--- config.mk ---
export PLATFORM = ihp-sg13g2
export DESIGN_NAME = mem_io_buf
export DESIGN_NICKNAME = d
export VERILOG_FILES = /design/src/rtl/mem_io_buf_pkg.sv /design/src/rtl/mem_io_buf_fifo.sv /design/src/rtl/mem_io_buf.sv
export SDC_FILE = /design/constraint.sdc
export NUM_CORES = 1
export LEC_CHECK = 0
export ABC_CLOCK_PERIOD_IN_PS = 4000
export BUFFER_PORTS_ARGS = -buffer_cell sg13g2_buf_4
export CORE_UTILIZATION = 35
export CTS_CLUSTER_DIAMETER = 150
export DETAILED_ROUTE_END_ITERATION = 10
export GPL_TIMING_DRIVEN = 0
export SETUP_SLACK_MARGIN = 0.5
export SLEW_MARGIN = 20
export SYNTH_ARGS = -nofsm -noshare
export SYNTH_HDL_FRONTEND = slang
export SYNTH_SLANG_ARGS = --single-unit
--- constraint.sdc ---
create_clock -name clk -period 4 [get_ports clk]
set_clock_uncertainty 0.1 [all_clocks]
set_input_delay 0.2 -clock clk [delete_from_list [all_inputs] [get_ports clk]]
set_output_delay 0.2 -clock clk [all_outputs]
set_load 0.005 [all_outputs]
--- src/rtl/mem_io_buf_pkg.sv ---
// Shared definitions for the memctrl-side I/O write buffer.
// IO_GAP_EN adds the GAP state that spaces successive UART drains by one cycle.
package mem_io_buf_pkg;

  // One queued I/O write: {addr[31:0], data[7:0]}.
  localparam int unsigned ENTRY_W = 40;

  typedef struct packed {
    logic [31:0] addr;
    logic [7:0]  data;
  } entry_t;

  typedef enum logic [1:0] {
    ST_IDLE  = 2'd0,
    ST_FLUSH = 2'd1
`ifdef IO_GAP_EN
    , ST_GAP = 2'd2
`endif
  } state_e;

  // The I/O region occupies addr[17:16] == 2'b11.
  function automatic logic is_io_addr(input logic [31:0] addr);
    return addr[17:16] == 2'b11;
  endfunction

endpackage

--- src/rtl/mem_io_buf_fifo.sv ---
// Generic synchronous FIFO with registered count and empty flag.
// Pushes into a full FIFO and pops from an empty one are ignored.
module io_fifo
  import mem_io_buf_pkg::*;
#(
  parameter int unsigned DEPTH = 8,
  parameter int unsigned PTR_W = 3,
  parameter int unsigned WIDTH = ENTRY_W
) (
  input  logic             clk,
  input  logic             rst,
  input  logic             push,
  input  logic             pop,
  input  logic [WIDTH-1:0] din,
  output logic [WIDTH-1:0] head,
  output logic [PTR_W:0]   count,
  output logic             full,
  output logic             empty
);

  localparam logic [PTR_W:0] FULL_CNT = (PTR_W + 1)'(DEPTH);

  logic [WIDTH-1:0] mem_q [DEPTH];
  logic [WIDTH-1:0] mem_d [DEPTH];
  logic [PTR_W-1:0] wr_ptr_q, wr_ptr_d;
  logic [PTR_W-1:0] rd_ptr_q, rd_ptr_d;
  logic [PTR_W:0]   count_q, count_d;
  logic             empty_q, empty_d;
  logic             do_push, do_pop;

  // Qualify push/pop against occupancy and compute next pointers and count.
  always_comb begin
    do_push  = push & (count_q != FULL_CNT);
    do_pop   = pop & (count_q != '0);
    wr_ptr_d = wr_ptr_q + PTR_W'(do_push);
    rd_ptr_d = rd_ptr_q + PTR_W'(do_pop);
    count_d  = count_q + (PTR_W + 1)'(do_push) - (PTR_W + 1)'(do_pop);
    empty_d  = (count_d == '0);
    mem_d    = mem_q;
    if (do_push) mem_d[wr_ptr_q] = din;
  end

  // Pointer, count and empty-flag registers.
  always_ff @(posedge clk) begin
    if (!rst) begin
      wr_ptr_q <= '0;
      rd_ptr_q <= '0;
      count_q  <= '0;
      empty_q  <= 1'b1;
    end else begin
      wr_ptr_q <= wr_ptr_d;
      rd_ptr_q <= rd_ptr_d;
      count_q  <= count_d;
      empty_q  <= empty_d;
    end
  end

  // Entry storage; contents are don't-care until written.
  always_ff @(posedge clk) begin
    mem_q <= mem_d;
  end

  assign head  = mem_q[rd_ptr_q];
  assign count = count_q;
  assign full  = (count_q == FULL_CNT);
  assign empty = empty_q;

endmodule

--- src/rtl/mem_io_buf.sv ---
// Byte-bus buffer between memctrl and the external memory/UART bus.
// I/O-region writes are queued and drained while the UART has room; RAM
// accesses and I/O reads pass through, with I/O reads held until all older
// queued writes are out. Define IO_GAP_EN to insert one idle cycle after
// every drain.
module mem_io_buf #(
  parameter int unsigned DEPTH = 8,
  parameter int unsigned PTR_W = 3
) (
  input  logic        clk,
  input  logic        rst,
  input  logic        rdy,
  input  logic        up_req,
  input  logic        up_wr,
  input  logic [31:0] up_addr,
  input  logic [7:0]  up_dout,
  output logic [7:0]  up_din,
  output logic        up_stall,
  output logic        ram_wr,
  output logic [31:0] ram_a,
  output logic [7:0]  ram_dout,
  input  logic [7:0]  ram_din,
  input  logic        io_buffer_full,
  output logic        buf_empty
);

  import mem_io_buf_pkg::*;

  state_e             state_q, state_d;
  entry_t             head, push_entry;
  logic [ENTRY_W-1:0] head_bits;
  logic [PTR_W:0]     count;
  logic               fifo_full, fifo_empty;
  logic               io, iow, ior, in_gap;
  logic               stall, bus_free, drain, push, pass;

  io_fifo #(
    .DEPTH(DEPTH),
    .PTR_W(PTR_W),
    .WIDTH(ENTRY_W)
  ) u_fifo (
    .clk  (clk),
    .rst  (rst),
    .push (push),
    .pop  (drain),
    .din  (push_entry),
    .head (head_bits),
    .count(count),
    .full (fifo_full),
    .empty(fifo_empty)
  );

  assign head       = entry_t'(head_bits);
  assign push_entry = '{addr: up_addr, data: up_dout};
  assign buf_empty  = fifo_empty;
  assign up_din     = ram_din;

`ifdef IO_GAP_EN
  assign in_gap = (state_q == ST_GAP);
`else
  assign in_gap = 1'b0;
`endif

  // Classify the incoming request.
  always_comb begin
    io  = up_req & is_io_addr(up_addr);
    iow = io & up_wr;
    ior = io & ~up_wr;
  end

  // Acceptance, push and drain decisions. A stalled I/O read leaves the bus
  // free so the queue ahead of it can drain; a pop never frees room for a
  // push in the same cycle because stall is decided from the current count.
  always_comb begin
    stall = 1'b0;
    if (!rdy || state_q == ST_FLUSH) stall = up_req;
    else if (iow)                    stall = fifo_full;
    else if (ior)                    stall = ~fifo_empty;
    bus_free = ~up_req | iow | (ior & stall);
    drain    = rdy & (count != '0) & ~io_buffer_full & bus_free & ~in_gap;
    push     = rdy & iow & ~stall;
    pass     = rdy & up_req & ~stall & ~iow;
  end

  // Next-state logic for the flush controller.
  always_comb begin
    state_d = state_q;
    if (rdy) begin
      case (state_q)
        ST_IDLE: begin
`ifdef IO_GAP_EN
          if (drain)                     state_d = ST_GAP;
          else
`endif
          if (ior && !fifo_empty)        state_d = ST_FLUSH;
        end
        ST_FLUSH: begin
`ifdef IO_GAP_EN
          if (drain)                     state_d = ST_GAP;
          else
`endif
          if (fifo_empty)                state_d = ST_IDLE;
        end
`ifdef IO_GAP_EN
        ST_GAP: begin
          state_d = (ior && !fifo_empty) ? ST_FLUSH : ST_IDLE;
        end
`endif
        default: state_d = ST_IDLE;
      endcase
    end
  end

  // Flush controller state register.
  always_ff @(posedge clk) begin
    if (!rst) state_q <= ST_IDLE;
    else      state_q <= state_d;
  end

  // External bus mux: a drain owns the bus, else a passing request, else idle.
  always_comb begin
    ram_wr   = 1'b0;
    ram_a    = '0;
    ram_dout = '0;
    up_stall = 1'b0;
    if (rst) begin
      up_stall = stall;
      if (drain) begin
        ram_wr   = 1'b1;
        ram_a    = head.addr;
        ram_dout = head.data;
      end else if (pass) begin
        ram_wr   = up_wr;
        ram_a    = up_addr;
        ram_dout = up_dout;
      end
    end
  end

endmodule
**Word level (Yosys, flattened, before mapping)**

Index checks and enable logic that the tools add are counted.

- $add $sub $neg: 4
- Magnitude comparators: 3
- Equality and inequality tests: 6
- Muxes and demuxes: 22
- Bitwise operators: 24
- Reductions and logical operators: 9

Operator list:

| cell | count |
|---|---|
| 320-bit bitwise mux | 1 |
| 40-bit binary-select mux with 3-bit select | 1 |
| 40-bit demux with 3-bit select | 1 |
| 40-bit two-way mux | 3 |
| 32-bit two-way mux | 3 |
| 8-bit two-way mux | 3 |
| 1-bit bitwise AND | 14 |
| 4-bit greater-or-equal comparator (second input constant) | 2 |
| 3-bit inverter with 4-bit output | 2 |
| 1-bit two-way mux | 7 |
| 3-bit by 1-bit adder with 3-bit output | 2 |
| 1-bit inverter | 6 |
| 4-bit by 1-bit adder with 4-bit output | 1 |
| 4-bit == test (second input constant) | 1 |
| 4-bit zero test | 1 |
| 4-bit by 1-bit < comparator with 1-bit output (second input constant) | 1 |
| 2-bit two-way mux | 2 |
| 4-bit != test (second input constant) | 1 |
| 2-bit case mux with 2 select lines | 1 |
| 4-bit nonzero test | 1 |
| 4-bit by 1-bit subtractor with 4-bit output | 1 |
| 3-bit AND reduction | 1 |
| 2-bit by 1-bit == test with 1-bit output (second input constant) | 1 |
| 2-bit == test (second input constant) | 1 |
| other kinds (7) | 10 |

- Register bits after elaboration: 333
- Input port bits: 54
- Output and inout port bits: 51
- Word-level logic and storage cells: 81

**Logic depth before layout (Yosys ltp)**

Gate-level depths: netlist of the first run.

- Depth in word-level cells: 12
- Mapped depth: 10
- Gate-level depth less buffers: 6

**By module**

From an unflattened synthesis of the first run, not the netlist that was laid out.

- Cell total of the unflattened synthesis: 1130
- Area total of the unflattened synthesis: 29621.9 um^2

Modules (own cells, without submodules):

| module | instances | cells an instance | area an instance (um^2) |
|---|---|---|---|
| io_fifo | 1 | 955 | 27880.0 |
| mem_io_buf | 1 | 175 | 1741.8 |

**Worst setup path before layout of the first run**

OpenSTA, ideal clock, no wires.

- Path type: register to output
- Start: register u_fifo.rd_ptr_q[0]
- End: output port ram_a[31]
- Arrival time: 1.327 ns
- Setup slack: 2.373 ns
- Cell stages (with the launch flop): 8
- Buffers on the path: 3
- Cell sequence: dfrbpq_1 > buf_1 > buf_1 > buf_1 > mux4_1 > mux2_1 > a22oi_1 > nor2_1

- Word-level cells in the longest chain between the ends: 6

Ends and longest elaborated chain:

| what | line | source |
|---|---|---|
| start, declared | mem_io_buf_fifo.sv:26 | `logic [PTR_W-1:0] rd_ptr_q, rd_ptr_d;` |
| start signal, assigned | mem_io_buf_fifo.sv:52 | `rd_ptr_q <= rd_ptr_d;` |
| 3-bit inverter with 4-bit output (implied by the code) | mem_io_buf_fifo.sv:63 | `assign head = mem_q[rd_ptr_q];` |
| 40-bit binary-select mux with 3-bit select | mem_io_buf_fifo.sv:63 |  |
| 40-bit two-way mux (implied by the code) (2 in series) | mem_io_buf_fifo.sv:63 |  |
| 32-bit two-way mux | mem_io_buf.sv:128 | `if (drain) begin` |
| 32-bit two-way mux | mem_io_buf.sv:126 | `if (rst) begin` |
| end, declared | mem_io_buf.sv:20 | `output logic [31:0] ram_a,` |

Every way passes these cells. The select of a mux whose other input is x is not followed.

**Worst setup path in the final report of the first run**

- Start: input port rdy
- End: output port ram_a[27]

- Word-level cells in the longest chain between the ends: 9
- Elaborated cells on any way between the ends: 15

Ends and longest elaborated chain:

| what | line | source |
|---|---|---|
| start, declared | mem_io_buf.sv:12 | `input logic rdy,` |
| 1-bit zero test | mem_io_buf.sv:76 | `if (!rdy \|\| state_q == ST_FLUSH) stall = up_req;` |
| 1-bit logical OR | mem_io_buf.sv:76 |  |
| 1-bit two-way mux | mem_io_buf.sv:76 |  |
| 1-bit inverter | mem_io_buf.sv:82 | `pass = rdy & up_req & ~stall & ~iow;` |
| 1-bit bitwise AND (2 in series) | mem_io_buf.sv:82 |  |
| 32-bit two-way mux | mem_io_buf.sv:132 | `end else if (pass) begin` |
| 32-bit two-way mux (*) | mem_io_buf.sv:128 |  |
| 32-bit two-way mux (*) | mem_io_buf.sv:126 |  |

Mark *: on every way between the ends. The rest lies on a longest branch, timed or not.

==> results of run 1 <==
[logic make-up (layout without fill, tap and decap cells)]
group	Yosys count	in the layout	synth area share
flops	332	332	0.569
buf+inv	134	366	0.0440
compound gates	52	52	0.0194
xor+xnor	8	8	0.00406
mux	427	427	0.330
other cells	1	332	0.000254
simple gates	112	112	0.0333
[sequential cells by signal, summed over array words and instances (netlist names)]
signal and count:
state_q 1, u_fifo.count 4, u_fifo.empty 1, u_fifo.mem_q 320, u_fifo.rd_ptr_q 3, u_fifo.wr_ptr_q 3
[where the power goes]
group          internal, mW  switching, mW  total [mW]
logic                 0.257          0.175       0.432
registers              4.67         0.0428        4.71
clock network          2.07           1.02        3.09
total                  7.00           1.23        8.23
[final timing paths]
| path | startpoint | endpoint | slack (ns) | cells past startpoint |
|---|---|---|---|---|
| max | rdy | ram_a[27] | 1.03 | 14 |
| min | up_addr[29] | u_fifo.mem_q[77]$_DFFE_PP_ | 0.04 | 2 |
| max reg2reg | u_fifo.count[2]$_SDFF_PN0_ | u_fifo.mem_q[3]$_DFFE_PP_ | 1.88 | 9 |
| min reg2reg | u_fifo.mem_q[104]$_DFFE_PP_ | u_fifo.mem_q[104]$_DFFE_PP_ | 0.18 | 1 |
[cell type report]
cell class / count / area, um2 / area share
sequential: 332 / 16300 / 0.460
multi-input combinational: 599 / 11100 / 0.313
clock buffer: 57 / 2590 / 0.0731
tie: 332 / 2410 / 0.0681
timing repair buffer: 174 / 1770 / 0.0502
buffer: 128 / 1230 / 0.0347
inverter: 6 / 32.7 / 0.000923
clock inverter: 1 / 10.9 / 0.000308
[worst max-delay path, cell delays in order]
cell and delay (ns):
dlygate4sd3_1 0.37, buf_4 0.09, nand2b_1 0.04, buf_2 0.10, o21ai_1 0.08, a221oi_1 0.12
buf_1 0.16, buf_1 0.17, buf_1 0.30, buf_1 0.25, buf_1 0.32, a22oi_1 0.14
nor2_1 0.18, buf_4 0.15
[synth_stat cells, drive strengths merged]
library cell    n  area (um2)
mux2          347        6390
dfrbpq        332       16300
buf           128        1230
mux4           80        3050
nor2           61         454
a22oi          41         445
nand2b         13         118
nand3           7        63.5
or2             7        65.3
inv             6        32.7
nand2           6        43.5
xnor2           6        87.1
a21oi           5        45.4
nor4            4        54.4
o21ai           4        36.3
nor2b           3        27.2
nor3            3        34.5
and2            2        18.1
and3            2        25.4
nand4           2        21.8
xor2            2        29.0
a21o            1        12.7
a221oi          1        14.5
or3             1        12.7
or4             1        14.5
tiehi           1        7.26
[metrics by stage]
step | instance area [um2] | setup WS (ns) | hold slack [ns] | instances | total power [mW]
final | 35400 | 1.03 | 0.0354 | 1629 | 8.23
after global routing | 35400 | 0.883 | 0.0111 | 1629 | 8.42
after CTS | 35400 | 1.09 | 0.000932 | 1628 | 8.25
after detailed placement | 32600 | 1.47 | 0.177 | 1560 | 5.17
after global placement | 31800 | 1.77 | 0.175 | 1455 | 5.14
after floorplan | 31000 | 2.37 | 0.163 | 1397 | 5.06
[metal layers]
metal / vias to the layer above / global-route usage / wire length [um]
Metal5: - / 0 / 0
Metal2: 4369 / 0.169 / 29700
Metal3: 72 / 0.119 / 25600
Metal4: 0 / 0 / 532
Metal1: 5023 / - / -
[timing repair]
action,CTS,global route
hold endpoints to repair,10,0
setup buffers,0,0
hold buffers,10,0
==> key figures, run 1 <==
Routing
  • Iteration-0 DRC Markers: 316
  • Wire length per cell: 34.3 um
  • First-pass DRT Iterations: 4
  • Total wire length: 55800 um
  • Vias per cell: 5.81
  • Post-route ant nets: 0
  • DRC violations left: 0
  • Number of vias in the routed layout: 9464

Layout
  • Number of nets in the layout: 1678
  • Finished Core Util: 0.438
  • Diode count: 0
  • Filler Cell Count: 4576
  • Layout cell share with drive strength beyond 1: 0.128
  • Syn-to-layout area delta: 23.7%
  • Commonest cells after routing, fill and taps aside: dfrbpq_1, tiehi, mux2_1

Timing
  • Rel. slew slack: 0.808
  • Slew Viols, Final: 0
  • Fin crit share: 0.743
  • Max-fanout violation count: 0
  • Final min period: 2.97 ns
  • Final TNS setup: 0 ns
  • Worst slew pin tran: 0.481 ns
  • RSZ-0062 raised after global routing: false
  • Hold Violations, Final: 0
  • Fmax: 337 MHz
  • Endpoints failing setup: 0

Clock network
  • Root buf cell: buf_16
  • H-Tree Level Count: 3
  • Post_cts resized: 0
  • CTS tree: done
  • Clk pin slew, worst setup/hold paths: 0.02 ns
  • Num CTS Buffers: 51
  • Clk Latency, worst-skew pair: 0.27 ns
  • Clock buffer depth: 3
  • Clock tree sinks: 332

Floorplan
  • Die height: 321 um
  • IO Count: 105
  • Rows: 75
  • Die ar.: 0.103 mm2
  • Placeable Area: 0.0808 mm2
  • Die width: 321 um
  • Tapcells inserted: 0
  • Initial Util: 0.354

Place
  • Placer congestion estimate: 0.469
  • HPWL Detailed: 42100 um
  • IO buf count: 58

Synth
  • Sequential area share after synthesis: 0.569
  • Post-synthesis cell count: 1066
  • Synth warn: 1
  • Syn Area/Cell: 26.8 um2
  • Mapped Area: 0.0286 mm2
  • Seq cells post-synth: 332
  • Distinct cells, synth: 34

Power and ir drop
  • Power Dens Cells: 233 mW/mm2
  • Static leakage: 3090 nW
  • Peak VDD IR: 0.00448 V

Flow run
  • Max-capacitance violation count: 0

GRT
  • Initial antenna violation count: 0
  • Vias in the first global route: 10800
  • Grt total ovfl: 0
  • First-pass GRT wire length: 82900 um
  • Gr usage total: 0.0709
  • Pin count of the biggest net entering global routing: 10

Setup path
  • CP Capture Type: output port
  • Crit-path max FO: 8
  • WP data required: 3.70 ns
  • WS Path Type: primary input to output port
  • CP startpoint kind: primary input
  • Worst endpoint data arrival time: 2.67 ns

Hold path
  • Hold crit path type: primary input to register

Outcome
  • Outcome: finished, final reports clean
No activity file was read; power rests on OpenSTA's default activity.
==> run 2, diff against run 1 <==
- ABC_AREA: not set -> 1
- ABC_CLOCK_PERIOD_IN_PS: 4000 -> 2600
- clock period: 4 -> 2.6 ns (I/O delays scaled with it)
==> key figures, run 2 <==
Synth
  • Sequential area share after synthesis: 0.548 (was 0.569)
  • Most common cell in the synthesized netlist: o21ai_1 (was dfrbpq_1)
  • Commonest cells post-synth: o21ai_1, nand2_1, dfrbpq_1, inv_1, a21oi_1 (was dfrbpq_1, mux2_1, buf_1, mux4_1, nor2_1)
  • Post-synthesis cell count: 1941 (was 1066)
  • Syn Area/Cell: 15.3 um2 (was 26.8 um2)
  • Area leader, netlist: dfrbpq_1 (unchanged)
  • Mapped Area: 0.0297 mm2 (was 0.0286 mm2)
  • Largest cells by area after synthesis: dfrbpq_1, o21ai_1, nand2_1, a21oi_1, inv_1 (was dfrbpq_1, mux2_1, mux4_1, mux2_2, buf_1)
  • Seq cells post-synth: 332 (unchanged)
  • Distinct cells, synth: 26 (was 34)
  • Ys flop type: dfrbpq_1 (unchanged)
  • Synth warn: 1 (unchanged)
  • Synth top area share: 0.548 (was 0.569)

Setup path
  • Worst endpoint data arrival time: 2.03 ns (was 2.67 ns)
  • WP data required: 2.64 ns (was 3.70 ns)
  • R2r startpoint: u_fifo.count[1]$_SDFF_PN0_ (was u_fifo.count[2]$_SDFF_PN0_)
  • Critical R2R Capture: u_fifo.mem_q[238]$_DFFE_PP_ (was u_fifo.mem_q[3]$_DFFE_PP_)
  • CP Cell Sequence: inv_2 -> nand2_2 -> nor2_2 -> nand2_1 -> nand3_1 -> nand2_2 -> nand2_2 -> nor2b_2 -> buf_8 -> inv_4 -> nor3_2 -> nand2_1 -> buf_4 -> buf_4 -> buf_2 -> buf_8 -> buf_2 -> o21ai_1 (was dlygate4sd3_1 -> buf_4 -> nand2b_1 -> buf_2 -> o21ai_1 -> a221oi_1 -> buf_1 -> buf_1 -> buf_1 -> buf_1 -> buf_1 -> a22oi_1 -> nor2_1 -> buf_4)
  • CP max-delay cell: dfrbpq_1 (was dlygate4sd3_1)
  • WS Path Type: register to register (was primary input to output port)
  • CP Capture Type: register (was output port)
  • R2R cell count: 18 (was 9)
  • Largest stage delay, worst path: 0.22 ns (was 0.37 ns)
  • Cell mode on critical path: nand2_2 (was buf_1)
  • Crit path capture: u_fifo.mem_q[238]$_DFFE_PP_ (was ram_a[27])
  • Crit-path max FO: 8 (unchanged)
  • CP startpoint kind: register (was primary input)
  • CP Launch Point: u_fifo.count[1]$_SDFF_PN0_ (was rdy)
  • R2R Setup Slk: 0.61 ns (was 1.88 ns)

Routing
  • Post-route ant nets: 0 (unchanged)
  • First-pass DRT Iterations: 5 (was 4)
  • Total wire length: 78100 um (was 55800 um)
  • Vias per cell: 5.81 (about the same)
  • Number of vias in the routed layout: 14900 (was 9464)
  • DRC violations left: 0 (unchanged)
  • Iteration-0 DRC Markers: 911 (was 316)
  • Wire length per cell: 30.4 um (was 34.3 um)

Timing
  • Final WS setup: 0.609 ns (was 1.03 ns)
  • Max-fanout violation count: 0 (unchanged)
  • Final TNS setup: 0 ns (unchanged)
  • RSZ-0062 raised after global routing: false (unchanged)
  • Fin crit share: 0.766
  • Rel. slew slack: 0.841 (was 0.808)
  • Final min period: 1.99 ns
  • Endpoints failing setup: 0 (unchanged)
  • Slew Viols, Final: 0 (unchanged)
  • WHS: 0.0833 ns (was 0.0354 ns)
  • Fmax: 502 MHz
  • Hold Violations, Final: 0 (unchanged)
  • Worst slew pin tran: 0.399 ns (was 0.481 ns)

Layout
  • Commonest cells after routing, fill and taps aside: o21ai_1, nand2_1, tiehi (was dfrbpq_1, tiehi, mux2_1)
  • Number of nets in the layout: 2620 (was 1678)
  • Max reg flops: 320 (unchanged)
  • Syn-to-layout area delta: 26.7% (was 23.7%)
  • Diode count: 0 (unchanged)
  • Reg with most FFs: u_fifo.mem_q (unchanged)
  • Layout Cells excl Fill: 2571 (was 1629)
  • Layout cell share with drive strength beyond 1: 0.136 (was 0.128)
  • Filler Cell Count: 5040 (was 4576)
  • Most common cell after layout, fill and taps aside: o21ai_1
  • Post-Layout Inst Area: 0.0376 mm2 (was 0.0354 mm2)
  • Finished Core Util: 0.450 (was 0.438)

GRT
  • Gr usage total: 0.0943 (was 0.0709)
  • Pin count of the biggest net entering global routing: 9 (was 10)
  • Vias in the first global route: 15100 (was 10800)
  • Initial antenna violation count: 1 (was 0)
  • Grt total ovfl: 0 (unchanged)
  • First-pass GRT wire length: 115000 um (was 82900 um)

Floorplan
  • IO Count: 105 (unchanged)
  • Placeable Area: 0.0836 mm2 (was 0.0808 mm2)
  • Die width: 326 um (was 321 um)
  • Die ar.: 0.106 mm2 (was 0.103 mm2)
  • Tapcells inserted: 0 (unchanged)
  • Die height: 326 um (was 321 um)
  • Rows: 76 (was 75)
  • Initial Util: 0.355 (was 0.354)

Power and ir drop
  • Power Dens Cells: 342 mW/mm2 (was 233 mW/mm2)
  • Post-layout power: 12.8 mW (was 8.23 mW)
  • Static leakage: 3080 nW (was 3090 nW)
  • Peak VDD IR: 0.0116 V (was 0.00448 V)

Place
  • Inst Count DP: 2505 (was 1560)
  • IO buf count: 95 (was 58)
  • Area post-placement: 0.0345 mm2 (was 0.0326 mm2)
  • Placer congestion estimate: 0.484 (was 0.469)
  • Post-Place Worst Slack: 0.308 ns (was 1.47 ns)
  • HPWL Detailed: 61400 um (was 42100 um)

Flow run
  • Max-capacitance violation count: 0 (unchanged)

Clock network
  • CTS tree: done (unchanged)
  • H-Tree Level Count: 3 (unchanged)
  • Num CTS Buffers: 51 (unchanged)
  • Clk Latency, worst-skew pair: 0.28 ns (was 0.27 ns)
  • Clock buffer depth: 3 (unchanged)
  • Clk pin slew, worst setup/hold paths: 0.02 ns (about the same)
  • Root buf cell: buf_16 (unchanged)
  • Clock tree sinks: 332 (unchanged)

Hold path
  • Hold crit path type: primary input to register (unchanged)

Outcome
  • Outcome: finished, final reports clean (unchanged)
-- run 2: cell count changes after synthesis, moves of 39 or more --
cell,previous run,this run
nand2_1,6,371
nand3_1,7,89
o21ai_1,4,468
nor2_1,58,15
inv_1,6,212
mux2_1,293,0
mux2_2,54,0
a21o_1,1,40
a22oi_1,41,0
a21oi_1,5,204
mux4_1,80,0
-- run 2: worst min path at each step --
stage                                start                     endpoint  slack, ns  cells after the start
2_1_floorplan                          rdy      state_q[0]$_SDFFE_PN0P_       0.16                      2
3_3_place_gp   u_fifo.mem_q[185]$_DFFE_PP_  u_fifo.mem_q[185]$_DFFE_PP_       0.17                      1
3_5_place_dp   u_fifo.mem_q[104]$_DFFE_PP_  u_fifo.mem_q[104]$_DFFE_PP_       0.18                      1
4_1_cts                        up_addr[25]  u_fifo.mem_q[273]$_DFFE_PP_       0.03                      3
5_1_grt                        up_addr[25]  u_fifo.mem_q[273]$_DFFE_PP_       0.05                      3
6_report                       up_addr[25]  u_fifo.mem_q[273]$_DFFE_PP_       0.08                      3
-- run 2: kinds of logic (layout without fill, tap and decap cells) --
family	after synthesis	in the layout	synth area share
AOI/OAI and AO/OA	712	712	0.223
other	1	332	0.000245
DFF	332	332	0.548
buffers and inverters	375	674	0.0909
xor gates and xnor gates	2	2	0.000978
and+or+nand+nor	519	519	0.137
-- run 2: timing repair --
item | CTS | global route
resized for setup | 67 | 68
endpoints found under the hold margin | 5 | 0
endpoints found under the setup margin | 99 | 139
hold buffers | 4 | 0
cloned | 0 | 0
setup buffers | 0 | 4
pin swaps | 0 | 6
-- run 2: where the power goes --
group / switching [mW] / total [mW] / internal (mW)
clock: 1.60 / 4.79 / 3.19
sequential: 0.0561 / 7.18 / 7.12
combinational: 0.560 / 0.880 / 0.320
-- run 2: final cells by class --
type / instances / area [um2] / share of cell area
inverters: 217 / 1200 / 0.0319
plain buffers: 158 / 1590 / 0.0423
repair buffers: 241 / 2810 / 0.0746
multi-input cells: 1233 / 10700 / 0.285
clock inverters: 1 / 10.9 / 0.000290
clock buffers: 57 / 2590 / 0.0688
tie cells: 332 / 2410 / 0.0641
flip-flops and latches: 332 / 16300 / 0.433
-- run 2: critical path: cells and delay by family (launching register included) --
kind                   cells  cell delay [ns]
buffers and inverters      8             0.81
flip-flops                 1             0.22
AO/OA/AOI/OAI              1             0.12
AND/OR/NAND/NOR            9             0.62
-- run 2: metal layers --
metal / vias to the layer above / wire length (um) / GRT usage
Metal1: 7579 / - / -
Metal2: 6893 / 38900 / 0.224
Metal3: 456 / 35500 / 0.156
Metal4: 4 / 3600 / 0.00359
Metal5: - / 79 / 0
==> run 3, diff against run 2 <==
- ABC_CLOCK_PERIOD_IN_PS: 2600 -> 1700
- clock period: 2.6 -> 1.7 ns (I/O delays scaled with it)
==> key figures, run 3 (synthesized netlist as in run 2, its figures left out) <==
Layout
  • Register area: 0.0163 mm2 (about the same)
  • Reg with most FFs: u_fifo.mem_q (unchanged)
  • Most common cell after layout, fill and taps aside: o21ai_1 (unchanged)
  • Layout cell share with drive strength beyond 1: 0.293 (was 0.136)
  • Commonest cells after routing, fill and taps aside: o21ai_1, tiehi, dfrbpq_1 (was o21ai_1, nand2_1, tiehi)
  • Multi-input gate area: 0.0117 mm2 (was 0.0107 mm2)
  • Filler Cell Count: 3771 (was 5040)
  • Number of nets in the layout: 2817 (was 2620)
  • Syn-to-layout area delta: 65.4% (was 26.7%)
  • Max reg flops: 320 (unchanged)
  • Diode count: 0 (unchanged)

GRT
  • Gr usage total: 0.111 (was 0.0943)
  • Pin count of the biggest net entering global routing: 9 (unchanged)
  • Initial antenna violation count: 0 (was 1)
  • Grt total ovfl: 0 (unchanged)
  • Vias in the first global route: 16300 (was 15100)
  • First-pass GRT wire length: 133000 um (was 115000 um)

Setup path
  • Worst endpoint data arrival time: 2.03 ns (about the same)
  • Crit-path max FO: 8 (unchanged)
  • CP Capture Type: register (unchanged)
  • R2R cell count: 19 (was 18)
  • WS Path Type: register to register (unchanged)
  • WP data required: 1.73 ns (was 2.64 ns)
  • CP startpoint kind: register (unchanged)

Routing
  • Iteration-0 DRC Markers: 1961 (was 911)
  • Wire length per cell: 40.1 um (was 30.4 um)
  • Post-route ant nets: 0 (unchanged)
  • Total wire length: 111000 um (was 78100 um)
  • First-pass DRT Iterations: 5 (unchanged)
  • Number of vias in the routed layout: 18400 (was 14900)
  • DRC violations left: 0 (unchanged)
  • Vias per cell: 6.65 (was 5.81)

Timing
  • Max-fanout violation count: 0 (unchanged)
  • Final min period: 2.00 ns (was 1.99 ns)
  • Fmax: 499 MHz (was 502 MHz)
  • Final TNS setup: -56.40 ns (was 0 ns)
  • Endpoints failing setup: 367 (was 0)
  • Fin crit share: 1.18 (was 0.766)
  • Final WS setup: -0.305 ns (was 0.609 ns)
  • RSZ-0062 raised after global routing: true (was false)
  • Rel. slew slack: 0.887 (was 0.841)
  • WHS: 0.0578 ns (was 0.0833 ns)
  • Worst slew pin tran: 0.284 ns (was 0.399 ns)
  • Slew Viols, Final: 0 (unchanged)
  • Hold Violations, Final: 0 (unchanged)

Power and ir drop
  • Net Sw Frac: 0.189 (was 0.172)
  • Post-layout power: 20.6 mW (was 12.8 mW)
  • Combinational power share: 0.099 (was 0.069)
  • Int Pwr: 16.7 mW (was 10.6 mW)
  • NetSw: 3.89 mW (was 2.22 mW)
  • Power Dens Cells: 419 mW/mm2 (was 342 mW/mm2)
  • Peak VDD IR: 0.0116 V (about the same)
  • Static leakage: 2750 nW (was 3080 nW)
  • Seq pwr share: 0.535 (was 0.559)
  • Power share of the clock group: 0.366 (was 0.373)

Floorplan
  • IO Count: 105 (unchanged)
  • Die width: 326 um (unchanged)
  • Initial Util: 0.355 (unchanged)
  • Tapcells inserted: 0 (unchanged)
  • Placeable Area: 0.0836 mm2 (unchanged)
  • Rows: 76 (unchanged)
  • Die ar.: 0.106 mm2 (unchanged)
  • Die height: 326 um (unchanged)

Clock network
  • H-Tree Level Count: 3 (unchanged)
  • CTS tree: done (unchanged)
  • Num CTS Buffers: 51 (unchanged)
  • Clock buffer depth: 3 (unchanged)
  • Root buf cell: buf_16 (unchanged)
  • Clk Latency, worst-skew pair: 0.28 ns (about the same)
  • Clk pin slew, worst setup/hold paths: 0.03 ns (was 0.02 ns)
  • Clock tree sinks: 332 (unchanged)

Outcome
  • Outcome: finished, violations left (was finished, final reports clean)
  • Failing checks: negative setup slack

Flow run
  • Max-capacitance violation count: 0 (unchanged)

Place
  • IO buf count: 95 (unchanged)
  • HPWL Detailed: 60000 um (was 61400 um)
  • Placer congestion estimate: 0.488 (was 0.484)

Hold path
  • Cell depth of the worst hold path: 3 (unchanged)
  • Hold crit path type: primary input to register (unchanged)
[run 3: layer usage]
metal	wire (um)	global-route usage	share of wire	vias up
Metal1	-	-	-	7990
Metal2	51700	0.276	0.47	8797
Metal3	41700	0.161	0.38	1602
Metal4	17500	0.0190	0.16	25
Metal5	165	0	0.0015	-
[run 3: path summary, 6_finish.rpt]
path	end	start	slack, ns
min reg2reg	u_fifo.mem_q[184]$_DFFE_PP_	u_fifo.mem_q[184]$_DFFE_PP_	0.18
max reg2reg	u_fifo.mem_q[50]$_DFFE_PP_	u_fifo.count[2]$_SDFF_PN0_	-0.30
min	u_fifo.mem_q[306]$_DFFE_PP_	up_addr[18]	0.06
max	u_fifo.mem_q[50]$_DFFE_PP_	u_fifo.count[2]$_SDFF_PN0_	-0.30
[run 3: layout make-up]
cell class | count | area share
clock buffers | 57 | 0.0527
flip-flops and latches | 332 | 0.331
multi-input cells | 1233 | 0.237
repair buffers | 438 | 0.216
clock inverters | 1 | 0.000222
tie cells | 332 | 0.0491
plain buffers | 158 | 0.0876
inverters | 217 | 0.0254
[run 3: metrics by stage]
| step | utilization | cell area [um2] | setup slack, ns | instances |
|---|---|---|---|---|
| 2_1_floorplan | - | 32800 | 0.321 | 2272 |
| 3_3_place_gp | 0.409 | 34100 | -0.254 | 2367 |
| 3_5_place_dp | 0.421 | 35100 | -0.486 | 2505 |
| 4_1_cts | 0.538 | 45000 | -0.0973 | 2676 |
| 5_1_grt | 0.588 | 49100 | -0.386 | 2768 |
| 6_report | 0.588 | 49100 | -0.305 | 2768 |
[run 3: what timing repair did]
action / in CTS / in global routing
endpoints found under the hold margin: 15 / 0
hold buffers: 5 / 0
setup endpoints to repair: 372 / 373
setup buffers: 108 / 92
gates resized for setup: 764 / 337
pin swaps: 56 / 51
[run 3: power groups by stage]
stage / Clock (mW) / Combinational [mW] / Sequential [mW]
2_1_floorplan: 0 / 0.741 / 11.0
3_3_place_gp: 0 / 1.17 / 11.1
3_5_place_dp: 0 / 1.25 / 11.1
4_1_cts: 7.35 / 1.67 / 11.0
5_1_grt: 7.74 / 2.14 / 11.0
6_report: 7.53 / 2.03 / 11.0
[run 3: critical path: stages (launching register included)]
cell and delay [ns]:
dfrbpq_2 0.20, inv_2 0.05, nand2_2 0.04, nor2_2 0.03, nand2_1 0.04, nand3_1 0.11, nand2_2 0.07, nand2_2 0.08
nor2b_2 0.11, buf_2 0.12, inv_4 0.04, nor3_2 0.17, nand2_2 0.11, buf_8 0.13, buf_8 0.09, buf_16 0.07
buf_16 0.08, buf_16 0.08, nand2_2 0.03, o21ai_1 0.11
